===== src/rtl/uart_rx.sv =====
`default_nettype none
// ---------------------------------------------------------------------------
// uart_rx : oversampling UART receiver feeding the receive FIFO write port.
// Revision: 1.0
// ---------------------------------------------------------------------------
module uart_rx #(
  parameter int DATA_BITS  = 8,
  parameter int OVERSAMPLE = 16,
  parameter int CLK_DIV    = 27,
  parameter int PARITY_EN  = 1,
  parameter int PARITY_ODD = 0
) (
  input  logic                 Clk,
  input  logic                 Reset_n,
  input  logic                 Rx_In,
  output logic [DATA_BITS-1:0] Rx_Data,
  output logic                 Data_Rdy,
  output logic                 Parity_Err,
  output logic                 Frame_Err,
  output logic                 Busy
);

  localparam int DIV_W = (CLK_DIV > 1) ? $clog2(CLK_DIV) : 1;
  localparam int OS_W  = $clog2(OVERSAMPLE);
  localparam int BC_W  = $clog2(DATA_BITS + 1);

  localparam logic [2:0] S_IDLE   = 3'd0;
  localparam logic [2:0] S_START  = 3'd1;
  localparam logic [2:0] S_DATA   = 3'd2;
  localparam logic [2:0] S_PARITY = 3'd3;
  localparam logic [2:0] S_STOP   = 3'd4;
  localparam logic [2:0] S_BREAK  = 3'd5;

  logic                 rx_meta;
  logic                 rx_sync;
  logic [2:0]           state;
  logic [DIV_W-1:0]     div_cnt;
  logic [OS_W-1:0]      os_cnt;
  logic [BC_W-1:0]      bit_cnt;
  logic [DATA_BITS-1:0] shreg;
  logic                 par_err;
  logic                 tick;
  logic                 mid;
  logic                 exp_par;

  assign tick    = (state != S_IDLE) && (div_cnt == DIV_W'(CLK_DIV - 1));
  assign mid     = tick && (os_cnt == OS_W'(OVERSAMPLE / 2 - 1));
  assign exp_par = (^shreg) ^ (PARITY_ODD != 0);
  assign Busy    = (state != S_IDLE);

  always_ff @(posedge Clk or negedge Reset_n) begin
    if (!Reset_n) begin
      rx_meta <= 1'b1;
      rx_sync <= 1'b1;
    end else begin
      rx_meta <= Rx_In;
      rx_sync <= rx_meta;
    end
  end

  // Counters idle at zero, so entering START starts a fresh tick/bit phase.
  // OC keeps wrapping through the frame: the start mid-sample at OVERSAMPLE/2-1
  // lands every later sample at the middle of its bit.
  always_ff @(posedge Clk or negedge Reset_n) begin
    if (!Reset_n) begin
      div_cnt <= '0;
      os_cnt  <= '0;
    end else if (state == S_IDLE) begin
      div_cnt <= '0;
      os_cnt  <= '0;
    end else if (tick) begin
      div_cnt <= '0;
      os_cnt  <= (os_cnt == OS_W'(OVERSAMPLE - 1)) ? '0 : os_cnt + 1'b1;
    end else begin
      div_cnt <= div_cnt + 1'b1;
    end
  end

  always_ff @(posedge Clk or negedge Reset_n) begin
    if (!Reset_n) begin
      state      <= S_IDLE;
      bit_cnt    <= '0;
      shreg      <= '0;
      par_err    <= 1'b0;
      Rx_Data    <= '0;
      Data_Rdy   <= 1'b0;
      Parity_Err <= 1'b0;
      Frame_Err  <= 1'b0;
    end else begin
      Data_Rdy   <= 1'b0;
      Parity_Err <= 1'b0;
      Frame_Err  <= 1'b0;
      case (state)
        S_IDLE: begin
          bit_cnt <= '0;
          par_err <= 1'b0;
          if (!rx_sync) state <= S_START;
        end
        S_START: begin
          if (mid) state <= rx_sync ? S_IDLE : S_DATA;
        end
        S_DATA: begin
          if (mid) begin
            shreg   <= {rx_sync, shreg[DATA_BITS-1:1]};
            bit_cnt <= bit_cnt + 1'b1;
            if (bit_cnt == BC_W'(DATA_BITS - 1))
              state <= (PARITY_EN != 0) ? S_PARITY : S_STOP;
          end
        end
        S_PARITY: begin
          if (mid) begin
            par_err <= (rx_sync != exp_par);
            state   <= S_STOP;
          end
        end
        S_STOP: begin
          if (mid) begin
            if (!rx_sync) begin
              Frame_Err <= 1'b1;
              state     <= S_BREAK;
            end else begin
              if (par_err) begin
                Parity_Err <= 1'b1;
              end else begin
                Rx_Data  <= shreg;
                Data_Rdy <= 1'b1;
              end
              state <= S_IDLE;
            end
          end
        end
        S_BREAK: begin
          if (rx_sync) state <= S_IDLE;
        end
        default: state <= S_IDLE;
      endcase
    end
  end

endmodule
`default_nettype wire


===== config.mk =====
export PLATFORM = ihp-sg13g2
export DESIGN_NAME = uart_rx
export DESIGN_NICKNAME = d
export VERILOG_FILES = /design/src/rtl/uart_rx.sv
export SDC_FILE = /design/constraint.sdc
export NUM_CORES = 1
export LEC_CHECK = 0
export BUFFER_PORTS_ARGS = -buffer_cell sg13g2_buf_2
export CORE_ASPECT_RATIO = 1.25
export CORE_MARGIN = 22
export CORE_UTILIZATION = 45
export CTS_CLUSTER_DIAMETER = 60
export DETAILED_ROUTE_END_ITERATION = 7
export HOLD_SLACK_MARGIN = 0.08
export MAX_ROUTING_LAYER = Metal4
export PLACE_DENSITY_LB_ADDON = 0.05
export SLEW_MARGIN = 30
export SYNTH_ARGS = -nofsm -noshare
export SYNTH_HDL_FRONTEND = slang
export SYNTH_SLANG_ARGS = --single-unit

===== constraint.sdc =====
create_clock -name Clk -period 1.21 [get_ports Clk]
set_input_delay 0.242 -clock Clk [delete_from_list [all_inputs] [get_ports Clk]]
set_output_delay 0.242 -clock Clk [all_outputs]
set_load 0.1 [all_outputs]

==> results.txt, run 1 <==
The total via count after detailed routing is 1253. The number of CTS-inserted buffers is 9. Sequential elements use 58.0% of the synthesized area. In the synthesized netlist, mux cells make up 10.2% of the area. The maximum VDD drop is 7.46 mV. The remaining global-route overflow is 0.

The upper clock frequency limit is 0.856 GHz. The number of cell rows is 24. The number of tap cells added at floorplan is 0.

The CTS tree is done. The combined flip-flop and latch cell area came out at 1860 um2. In the routed layout, each cell is associated on average with a via count of 6.11. Detailed placement finished with a half-perimeter wire length of 3590 um. The number of buffers and inverters on the critical path came out at 0. Of the total synthesized cell area, the portion taken by XOR and XNOR cells is 6.78%. The remaining max-slew budget at the tightest pin came out at 91.2%. The arrival time reported for the critical path endpoint came out at 1.27 ns. The maximum number of pins on one net before global-route repair came out at 9. The via count of the first global-routing pass came out at 1268.

Hold timing on the final database bottoms out at a slack of 0.126 ns. The critical-path cell with the highest stage delay is sg13g2_or4_2. In this run the static leakage power is 216 nW. The overall power came out at 2.80 mW. The global-route wire length before repair is 7650 um.

The critical path required time is 1.31 ns. By area the synthesized netlist is led by sg13g2_dfrbpq_1 (58%), sg13g2_mux2_1 (9.6%), sg13g2_xnor2_1 (4.5%), sg13g2_nor2_1 (3.6%), sg13g2_xor2_1 (2.3%). The signal on the critical path passes through nand2b_2 -> nor4_2 -> nand2_2 -> or4_2 -> mux2_1. The placer's final routability congestion estimate came out at 0.578.

The tree is rooted in a sg13g2_buf_4. The die is 138 um tall. The final clock skew came out at 0.0113 ns. The end-of-flow core utilization is 53.7%. The synthesized netlist devotes 17.9% of its cell area to simple gates. The type of destination of the critical path is a flip-flop. The deepest level of the CTS H-tree came out at 3. The setup-violating endpoint count in the final report came out at 0. STA classifies the critical path startpoint as a flip-flop. The summed instance area of the synthesized netlist came out at 3210 um2. Dividing the final minimum period by the clock period gives 96.6%. Counting the fill cells in the layout gives 374.

By instance count, the leading cell after synthesis is sg13g2_dfrbpq_1. The initial antenna violation count is 0. The max-fanout violation count is 0. The average wire per cell in the routed design came out at 23.9 um. The I/O pin count came out at 15. The post-synthesis cell count came out at 158. The distinct cell type count after synthesis is 28. The fraction of the mapped netlist area in compound gates came out at 4.58%. The area share of the largest cell type after synthesis came out at 58.0%.

The layout-stage area growth over the synthesis result came out at 14.3%. The combined global-route utilization of all metal layers is 5.87%. Summing all multi-input logic gate instances after layout gives 1290 um2. The synthesized area per cell came out at 20.3 um2. The max-slew violation count came to 0.

Measured along the x axis, the die boundary spans 120 um. The hold violation count in the final report is 0. In this run the critical register-to-register path is launched from div_cnt[2]$_DFF_PN0_. Once the floorplan was initialized, standard cells occupied 46.9% of the core. Setup repair after global routing could not meet its margin everywhere. The commonest cells after synthesis are sg13g2_dfrbpq_1 (38), sg13g2_mux2_1 (17), sg13g2_nor2_1 (16), sg13g2_xnor2_1 (10), sg13g2_nand2_1 (9).

The fraction of final layout cells sized beyond drive strength 1 came out at 20.0%. The maximum net fanout on the critical path is 8. The count of routing violations after the opening detailed-route iteration came out at 55. The placeable core region is 6840 um2. The number of clock sinks came out at 38. The startpoint identified for the worst hold timing path is Rx_In. The Yosys warning count came out at 1. The clock insertion delay at the later pin of the skew report came out at 0.23 ns. The tightest min-delay check is of the input port to flip-flop type.

The clock period could shrink to 1.17 ns. Once detail routing completed, the nets flagged for antenna violations numbered 0. The count of state elements after synthesis came out at 38.

The dominant combinational cell family by area after synthesis is simple AND/OR/NAND/NOR gates. The maximum clock path buffer count came out at 2. The number of buffers added on ports came out at 14. Power spread over the standard cell area amounts to 764 nW/um2. The run finished with clean final reports. The type of the setup path with the least slack is flip-flop to flip-flop. Across the run, the number of max-cap violations was 0. After detailed routing, the number of remaining DRC violations is 0.

The post-synth net total is 161. Tracing the worst setup path back leads to its startpoint at div_cnt[2]$_DFF_PN0_. Setup total negative slack on the finished layout was measured at 0 ns. The count of TritonRoute iterations in the first routing pass is 4. The die area is 16500 um2. The register clock-pin slew on the reported worst setup and hold paths is 0.04 ns. The biggest cell delay along the critical path came out at 0.33 ns. The final layout net count is 208. The largest area contributor in the synthesized netlist is sg13g2_dfrbpq_1. In the synthesized netlist the dominant register cell turns out to be sg13g2_dfrbpq_1. The antenna diode count came out at 0. The overall routed net length came out at 4900 um. Broken down by cell family, the worst path's largest delay share belongs to simple AND/OR/NAND/NOR gates. The slew at the pin closest to its max-slew limit is 0.220 ns.
cell type report:
class / instances / area share (%)
Inverter: 8 / 1.24
Timing Repair Buffer: 40 / 9.00
Clock buffer: 9 / 3.56
Multi-Input combinational cell: 108 / 35.1
Clock inverter: 2 / 0.297
Sequential cell: 38 / 50.8
metrics by stage:
| step | instance area [um2] | worst slack [ns] | instances |
|---|---|---|---|
| after floorplan | 3210 | 0.000515 | 158 |
| after detailed placement | 3480 | 0.0159 | 191 |
| after CTS | 3620 | 0.0229 | 202 |
| final | 3670 | 0.0416 | 205 |
| after global placement | 3480 | 0.0392 | 191 |
| after global routing | 3670 | -0.0304 | 205 |
per-layer routing:
metal / GRT usage, % / wire length (um) / up-vias / part of all wire (%)
Metal2: 11.3 / 2870 / 574 / 59
Metal4: 0 / 43 / 0 / 0.88
Metal5: - / 0 / - / 0
Metal3: 6.23 / 1980 / 10 / 40
Metal1: - / - / 669 / -
cell usage in the layout, fill, tap and decap left out, types with 4 or more instances in the layout:
cell type / synthesis / layout
sg13g2_buf_1: 3 / 21
sg13g2_xnor2_1: 10 / 10
sg13g2_nand4_1: 4 / 4
sg13g2_mux2_1: 17 / 17
sg13g2_inv_1: 8 / 9
sg13g2_nand3_1: 6 / 6
sg13g2_nor2_1: 16 / 16
sg13g2_dfrbpq_1: 38 / 37
sg13g2_buf_4: 1 / 10
sg13g2_nand2_1: 9 / 9
sg13g2_buf_2: 0 / 18
sg13g2_nor3_1: 6 / 5
sg13g2_xor2_1: 5 / 5
sg13g2_o21ai_1: 5 / 5
cells by family after synthesis:
kind of cell,Yosys count
mux,18
simple gates,61
compound gates,14
buf+inv,12
flops,38
xor+xnor,15
power breakdown:
group / total (mW) / switching (mW) / internal (mW)
logic: 0.323 / 0.171 / 0.153
registers: 1.93 / 0.0609 / 1.87
clock network: 0.549 / 0.272 / 0.277
total: 2.80 / 0.503 / 2.30
state kept, by name, summed over array words and instances (netlist names):
signal,count
Data_Rdy,1
Frame_Err,1
Parity_Err,1
Rx_Data,8
bit_cnt,4
div_cnt,5
os_cnt,4
par_err,1
rx_meta,1
rx_sync,1
shreg,8
state,3
timing repair:
action | CTS | global route
hold buffers | 0 | 0
endpoints found under the setup margin | 4 | 22
gates resized for setup | 0 | 6
setup buffers | 0 | 3
pin swaps | 1 | 4
path summary, 6_finish.rpt:
kind / to / slack (ns) / cells after the start
worst max-delay path: Rx_Data[4]$_DFFE_PN0P_ / 0.04 / 5
worst min-delay path: rx_meta$_DFF_PN1_ / 0.13 / 2
worst max register to register: Rx_Data[4]$_DFFE_PN0P_ / 0.04 / 5
worst min register to register: rx_sync$_DFF_PN1_ / 0.20 / 0
max in group asynchronous: Data_Rdy$_DFF_PN0_ / 0.62 / 3
min in group asynchronous: os_cnt[0]$_DFFE_PN0P_ / 0.22 / 1
Power figures use the tool's default switching activity.
==> run 2, diff against run 1 <==
--- a/config.mk
+++ b/config.mk
@@ -11,6 +11,7 @@
 export CORE_UTILIZATION = 45
 export CTS_CLUSTER_DIAMETER = 60
 export DETAILED_ROUTE_END_ITERATION = 7
+export GPL_TIMING_DRIVEN = 0
 export HOLD_SLACK_MARGIN = 0.08
 export MAX_ROUTING_LAYER = Metal4
 export PLACE_DENSITY_LB_ADDON = 0.05
==> results.txt, run 2 (same netlist as run 1, synthesis figures left out) <==
The maximum net fanout on the critical path came out at 5 (-3). The number of clock sinks came to 38 (unchanged). The worst setup path is captured at a flip-flop. The I/O pin count is 15 (unchanged).

The power spent charging and discharging nets is 515 uW (+2.4%). The remaining max-slew budget at the tightest pin came out at 88.9% (-2.4 points). The count of routing violations after the opening detailed-route iteration came out at 103 (+87%). The final worst slack came to -0.0179 ns (-0.0595 ns). The global-route wire length before repair came out at 8500 um (+11%).

The clock power share came to 19.7% (about the same). The flow ran to the end, but the final reports show violations. In this run the worst hold path is classified as input port to flip-flop. The arrival time reported for the critical path endpoint came out at 1.35 ns (+0.08 ns).

The height of the die is 138 um (unchanged). The register clock-pin slew on the reported worst setup and hold paths is 0.04 ns (about the same). The minimum period implied by the final worst setup slack was 1.23 ns (+0.0595 ns).

The sum of Metal4 wire segment lengths after detailed routing came to 136 um (+220%). The placed standard-cell area is 3430 um2 (-1.5%). The number of CTS-inserted buffers is 9 (unchanged). The pre-CTS setup slack is -0.169 ns (-0.185 ns). The die area came out at 16500 um2 (unchanged). Setup repair after global routing could not meet its margin everywhere. The final HPWL from detailed placement is 3580 um (-0.54%). The checks that failed: setup timing.

The net switching share of the total power came out at 18.2% (+0.27 points). The overall power came out at 2.83 mW (+0.89%). The maximum clock path buffer count is 2 (unchanged). The critical path is of the flip-flop to flip-flop type.

The reg2reg setup slack came out at -0.02 ns (-0.06 ns). The average wire per cell in the routed design is 24.7 um (+3.2%). The startpoint type of the worst setup path is a flip-flop.

The remaining global-route overflow came to 0 (unchanged). The count of TritonRoute iterations in the first routing pass is 6 (+2). The power density over cell area is 725 nW/um2 (-5.2%). Leaving out fill and tap cells, the most frequent cells in the layout are sg13g2_dfrbpq_1 (35), sg13g2_buf_1 (27), sg13g2_mux2_1 (17), sg13g2_buf_2 (17), sg13g2_nor2_1 (16). The most critical setup path has its startpoint at div_cnt[2]$_DFF_PN0_. The max-fanout violation count is 0 (unchanged).

The final layout net count came out at 219 (+5.3%). The worst register-to-register path begins at div_cnt[2]$_DFF_PN0_. The internal power consumption came out at 2.31 mW (+0.56%). The antenna diode count is 0 (unchanged). The post-cts hold buffer count is 0 (unchanged). The sequential power share was 69.5% (+0.6 points). The layout-stage area growth over the synthesis result is 21.6%. The part of the cycle the worst path needs is 101% (+4.9 points).

The number of cell rows was 24 (unchanged). The count of maximum capacitance violations came out at 0 (unchanged). The placer's final routability congestion estimate is 0.577 (-0.24%). The number of buffers added on ports came out at 14 (unchanged). The via count of the first global-routing pass came to 1390 (+9.6%). The initial antenna violation count was 0 (unchanged). The clock insertion delay at the later pin of the skew report came out at 0.23 ns (about the same).

The hold path startpoint is Rx_In. The number of tap cells added at floorplan came to 0 (unchanged). The cell leakage power came out at 204 nW (-5.5%). The Metal2 layer wirelength in the final routing came out at 3040 um (+5.9%). The maximum number of pins on one net before global-route repair came out at 9 (unchanged). The commonest non-fill, non-tap cell in the layout is sg13g2_dfrbpq_1. The upper clock frequency limit came out at 0.814 GHz (-4.8%). The slew at the pin closest to its max-slew limit is 0.279 ns (+0.0591 ns). The post-route cell area came out at 3900 um2 (+6.4%). The starting density of the core came out at 46.9% (unchanged). The number of DRC violations after detailed routing came out at 0 (unchanged). The end-of-flow core utilization is 57.1% (+3.4 points). The fraction of final layout cells sized beyond drive strength 1 came out at 22.7% (+2.7 points). The critical path required time is 1.33 ns (+0.02 ns).

The vias per cell is 6.18 (+1.0%). The tree is rooted in a sg13g2_buf_4. The die span in x came out at 120 um (unchanged).

The deepest level of the CTS H-tree came to 3 (unchanged). The placeable core region came to 6840 um2 (unchanged). The maximum VDD drop is 12.8 mV (+71%). The combined global-route utilization of all metal layers came out at 6.58% (+0.71 points).

The setup-violating endpoint count in the final report came out at 1 (+1). The total via count after detailed routing came out at 1334 (+6.5%). The hold violation count in the final report is 0 (unchanged). The max-slew violation count is 0 (unchanged).

The largest registers in the layout are Rx_Data (8), shreg (8), div_cnt (5). The sum of negative setup slack came out at -0.0179 ns (-0.0179 ns). The number of nets still failing antenna checks after routing came out at 0 (unchanged).

The fraction of power consumed by combinational cells is 10.8% (-0.7 points). The overall routed net length was 5330 um (+8.7%). TritonCTS built the clock tree. The final clock skew is 0.00612 ns (-0.00513 ns).

The Metal3 wire length is 2150 um (+8.3%).
[run 2: changes by cell type in the layout (fill, tap and decap cells not counted), moves of 2 or more]
cell | previous run | this run
sg13g2_buf_16 | 0 | 2
sg13g2_dfrbpq_1 | 37 | 35
sg13g2_buf_8 | 0 | 4
sg13g2_dfrbpq_2 | 1 | 3
sg13g2_buf_1 | 21 | 27
[run 2: critical path, cell delays in order (launching register included)]
cell and delay, ns:
sg13g2_dfrbpq_2 0.20, sg13g2_nand2b_2 0.11, sg13g2_buf_2 0.09, sg13g2_nor4_2 0.18
sg13g2_buf_2 0.14, sg13g2_nand4_1 0.15, sg13g2_a21o_1 0.15, sg13g2_a21o_1 0.11
[run 2: per-stage QoR]
stage / std cells / hold WS, ns
5_1_grt: 216 / 0.0956
3_5_place_dp: 184 / 0.186
4_1_cts: 213 / 0.108
6_report: 216 / 0.118
2_1_floorplan: 158 / 0.184
3_3_place_gp: 172 / 0.186
[run 2: final cells by class]
class,count,area (um2)
Fill cell,368,2930
Sequential cell,38,1870
Multi-Input combinational cell,108,1300
Timing Repair Buffer,49,503
Clock buffer,9,131
Inverter,8,49.0
Buffer,2,47.2
Clock inverter,2,10.9
[run 2: what timing repair did]
action                                  4_1_cts  5_1_grt
endpoints found under the setup margin       20       25
gates cloned                                  0        0
resized for setup                            16       17
pin swaps                                     5        5
setup buffers                                18        8
[run 2: per-layer routing]
metal   global-route usage, %  vias up  part of all wire [%]
Metal3                   6.89       38                    40
Metal1                      -      688                     -
Metal5                      -        -                     0
Metal2                   12.8      608                    57
Metal4                      0        0                   2.6
[run 2: worst paths after layout]
check / to / depth (start not counted)
worst min register to register: rx_sync$_DFF_PN1_ / 0
worst min-delay path: rx_meta$_DFF_PN1_ / 2
worst max-delay path: bit_cnt[3]$_DFFE_PN0P_ / 7
worst max register to register: bit_cnt[3]$_DFFE_PN0P_ / 7
max in group asynchronous: Rx_Data[2]$_DFFE_PN0P_ / 4
min in group asynchronous: par_err$_DFFE_PN0P_ / 2
[run 2: power groups by stage]
stage          Sequential, mW  Combinational [mW]  Clock, mW
3_3_place_gp             1.98               0.235          0
2_1_floorplan            1.96               0.201          0
5_1_grt                  1.97               0.340      0.624
6_report                 1.97               0.305      0.558
3_5_place_dp             1.98               0.249          0
4_1_cts                  1.97               0.266      0.574
==> run 3, diff against run 2 <==
--- a/config.mk
+++ b/config.mk
@@ -14,8 +14,7 @@
 export GPL_TIMING_DRIVEN = 0
 export HOLD_SLACK_MARGIN = 0.08
 export MAX_ROUTING_LAYER = Metal4
-export PLACE_DENSITY_LB_ADDON = 0.05
-export SLEW_MARGIN = 30
+export PLACE_DENSITY = 0.66
 export SYNTH_ARGS = -nofsm -noshare
 export SYNTH_HDL_FRONTEND = slang
 export SYNTH_SLANG_ARGS = --single-unit
==> results.txt, run 3 (same netlist as run 1, synthesis figures left out) <==
The flow ran to the end, and the final reports show no timing, DRC or antenna violations. The tightest min-delay check is of the input port to flip-flop type. The starting density of the core is 46.9% (unchanged). The worst hold path terminates at rx_meta$_DFF_PN1_. The minimum period implied by the final worst setup slack came to 1.19 ns (-0.0362 ns). The deepest level of the CTS H-tree came out at 3 (unchanged). The count of fill cells added during filler insertion came out at 355 (-3.5%). The final HPWL from detailed placement is 3440 um (-3.7%). Walking the worst path, the cells encountered are nand2_2 -> buf_2 -> nor4_2 -> buf_2 -> nand4_1 -> nor4_1 -> a21o_1. The sequential power share was 68.6% (-0.9 points). The maximum clock path buffer count came out at 2 (unchanged). TritonCTS built the clock tree. The max-slew violation count came out at 0 (unchanged). The height of the die came out at 138 um (unchanged). The most numerous cell type found on the critical path is sg13g2_buf_2. The library cell used most frequently in the layout, excluding fill and tap cells, is sg13g2_dfrbpq_1.

The multi-input combinational cell area was 1280 um2 (-1.5%). The number of tap cells added at floorplan is 0 (unchanged). The upper clock frequency limit is 0.839 GHz (+3.0%).

The worst hold path begins at Rx_In. The critical path is of the flip-flop to flip-flop type. The internal power consumption is 2.34 mW (+1.2%). The combined flip-flop and latch cell area is 1870 um2 (+0.39%). The final layout net count is 221 (+0.91%). The count of placed standard cells including taps came out at 184 (unchanged). The biggest cell delay along the critical path is 0.21 ns (about the same). The fraction of final layout cells sized beyond drive strength 1 came out at 23.4% (+0.71 points). The maximum number of pins on one net before global-route repair came out at 9 (unchanged).

The remaining max-slew budget at the tightest pin came out at 89.8% (+0.92 points). The maximum net fanout on the critical path is 5 (unchanged). The net switching share of the total power is 18.2% (-0.038 points). STA classifies the critical path endpoint as a flip-flop.

The number of non-filler instances in the completed layout came out at 218 (+0.93%). The slew at the pin closest to its max-slew limit is 0.256 ns (-0.0231 ns). The fraction of power consumed by combinational cells is 12.0% (+1.2 points).

The number of DRC violations after detailed routing came to 0 (unchanged). The worst hold path stage count came out at 2 (unchanged). The worst register-to-register path begins at div_cnt[1]$_DFF_PN0_. The part of the cycle the worst path needs is 98.5% (-3.0 points). The final clock skew came out at 0.00541 ns (-0.000712 ns). The pre-CTS setup slack is -0.163 ns (+0.00648 ns). The clock insertion delay at the later pin of the skew report came out at 0.22 ns (about the same). The hold violation count in the final report is 0 (unchanged). The number of clock sinks is 38 (unchanged). The reg2reg setup slack is 0.02 ns (+0.04 ns). The critical path required time came out at 1.32 ns (about the same). The final worst slack is 0.0183 ns (+0.0362 ns). STA classifies the critical path startpoint as a flip-flop. The setup-violating endpoint count in the final report is 0 (-1).

The sum of negative setup slack was 0 ns (+0.0179 ns). The die area came out at 16500 um2 (unchanged). The number of nets still failing antenna checks after routing was 0 (unchanged). The count of routing violations after the opening detailed-route iteration came out at 91 (-12%). The placeable core region is 6840 um2 (unchanged).

The register clock-pin slew on the reported worst setup and hold paths was 0.04 ns (about the same). The initial antenna violation count was 0 (unchanged). The number of CTS-inserted buffers is 9 (unchanged). The cell leakage power came to 208 nW (+1.9%). The arrival time reported for the critical path endpoint is 1.30 ns (-0.05 ns).

The worst register-to-register path ends at bit_cnt[3]$_DFFE_PN0P_. The depth of the worst register-to-register path came out at 7 (unchanged). The end-of-flow core utilization came out at 56.8% (-0.29 points). The global-route wire length before repair was 7990 um (-6.0%). The power spent charging and discharging nets is 520 uW (+0.98%). The max-fanout violation count came out at 0 (unchanged).

The power density over cell area is 737 nW/um2 (+1.7%). For this design, the slowest cell found on the critical path is sg13g2_dfrbpq_2. The I/O pin count is 15 (unchanged). The area growth from synthesis to layout is 21.0%.

In the final layout, the registers with the most flip-flops are Rx_Data (8), shreg (8), div_cnt (5). The top cell types in the final layout, fill and taps aside, are sg13g2_dfrbpq_1 (31), sg13g2_buf_1 (28), sg13g2_buf_2 (19). The average wire per cell in the routed design is 23.6 um (-4.3%). The combined global-route utilization of all metal layers is 6.15% (-0.43 points). The number of cell rows came out at 24 (unchanged). The clock tree root driver cell is sg13g2_buf_4. The vias per cell came out at 6.15 (-0.40%).

The count of TritonRoute iterations in the first routing pass came out at 4 (-2). The total via count after detailed routing is 1341 (+0.52%). The post-cts hold buffer count came out at 0 (unchanged).

The count of maximum capacitance violations came out at 0 (unchanged). Setup repair after global routing could not meet its margin everywhere. The number of buffers added on ports is 14 (unchanged). The overall routed net length came out at 5150 um (-3.4%). The maximum VDD drop came out at 7.09 mV (-44%). The die span in x is 120 um (unchanged). The remaining global-route overflow came out at 0 (unchanged). The placer's final routability congestion estimate came to 0.584 (+1.2%).

The clock power share came out at 19.4% (-0.3 points). The antenna diode count is 0 (unchanged). The via count of the first global-routing pass came out at 1340 (-3.6%).
==> run 3: worst max-delay path by stage <==
stage / cells past startpoint / slack (ns) / endpoint / from
finish: 7 / 0.02 / bit_cnt[3]$_DFFE_PN0P_ / div_cnt[1]$_DFF_PN0_
global route: 7 / -0.04 / bit_cnt[3]$_DFFE_PN0P_ / div_cnt[0]$_DFF_PN0_
CTS: 6 / 0.002 / Busy / state[0]$_DFFE_PN0P_
detailed placement: 6 / -0.16 / Rx_Data[7]$_DFFE_PN0P_ / div_cnt[0]$_DFF_PN0_
global placement: 4 / -0.16 / shreg[4]$_DFFE_PN0P_ / div_cnt[2]$_DFF_PN0_
floorplan: 6 / 0.0005 / Rx_Data[0]$_DFFE_PN0P_ / div_cnt[0]$_DFF_PN0_
==> run 3: layout make-up <==
type                       instances  area share, %
multi-input combinational        108           32.9
timing repair buffer              50           12.8
inverter                           8           1.26
buffer                             3           1.17
clock inverter                     2          0.280
clock buffer                       9           3.36
sequential                        38           48.3
==> run 3: worst max-delay path: cells and delay by family (launching register included) <==
family	cells	cell delay [ns]
and+or+nand+nor	4	0.54
buffers and inverters	2	0.23
DFF	1	0.21
AOI/OAI and AO/OA	1	0.10
==> run 3: timing repair <==
item,4_1_cts,5_1_grt
setup buffers,9,15
pin swaps,3,5
gates cloned,0,0
endpoints found under the setup margin,20,19
resized for setup,12,15
==> run 3: power by group through the flow <==
stage	Combinational, mW	Sequential (mW)	Clock (mW)
detailed placement	0.253	1.98	0
global route	0.390	1.98	0.617
CTS	0.262	1.96	0.581
finish	0.342	1.96	0.556
global placement	0.236	1.97	0
floorplan	0.201	1.96	0
==> run 3: stage by stage <==
stage / hold slack, ns / cell area, um2 / total power, mW
2_1_floorplan: 0.184 / 3210 / 2.16
3_3_place_gp: 0.184 / 3340 / 2.21
3_5_place_dp: 0.184 / 3430 / 2.23
4_1_cts: 0.109 / 3680 / 2.80
5_1_grt: 0.103 / 3880 / 2.98
6_report: 0.124 / 3880 / 2.86
==> run 3: metal layers <==
layer | vias up | global-route usage [%] | wire length (um)
Metal5 | - | - | 0
Metal4 | 0 | 0.198 | 233
Metal3 | 39 | 6.34 | 2110
Metal2 | 607 | 11.9 | 2800
Metal1 | 695 | - | -
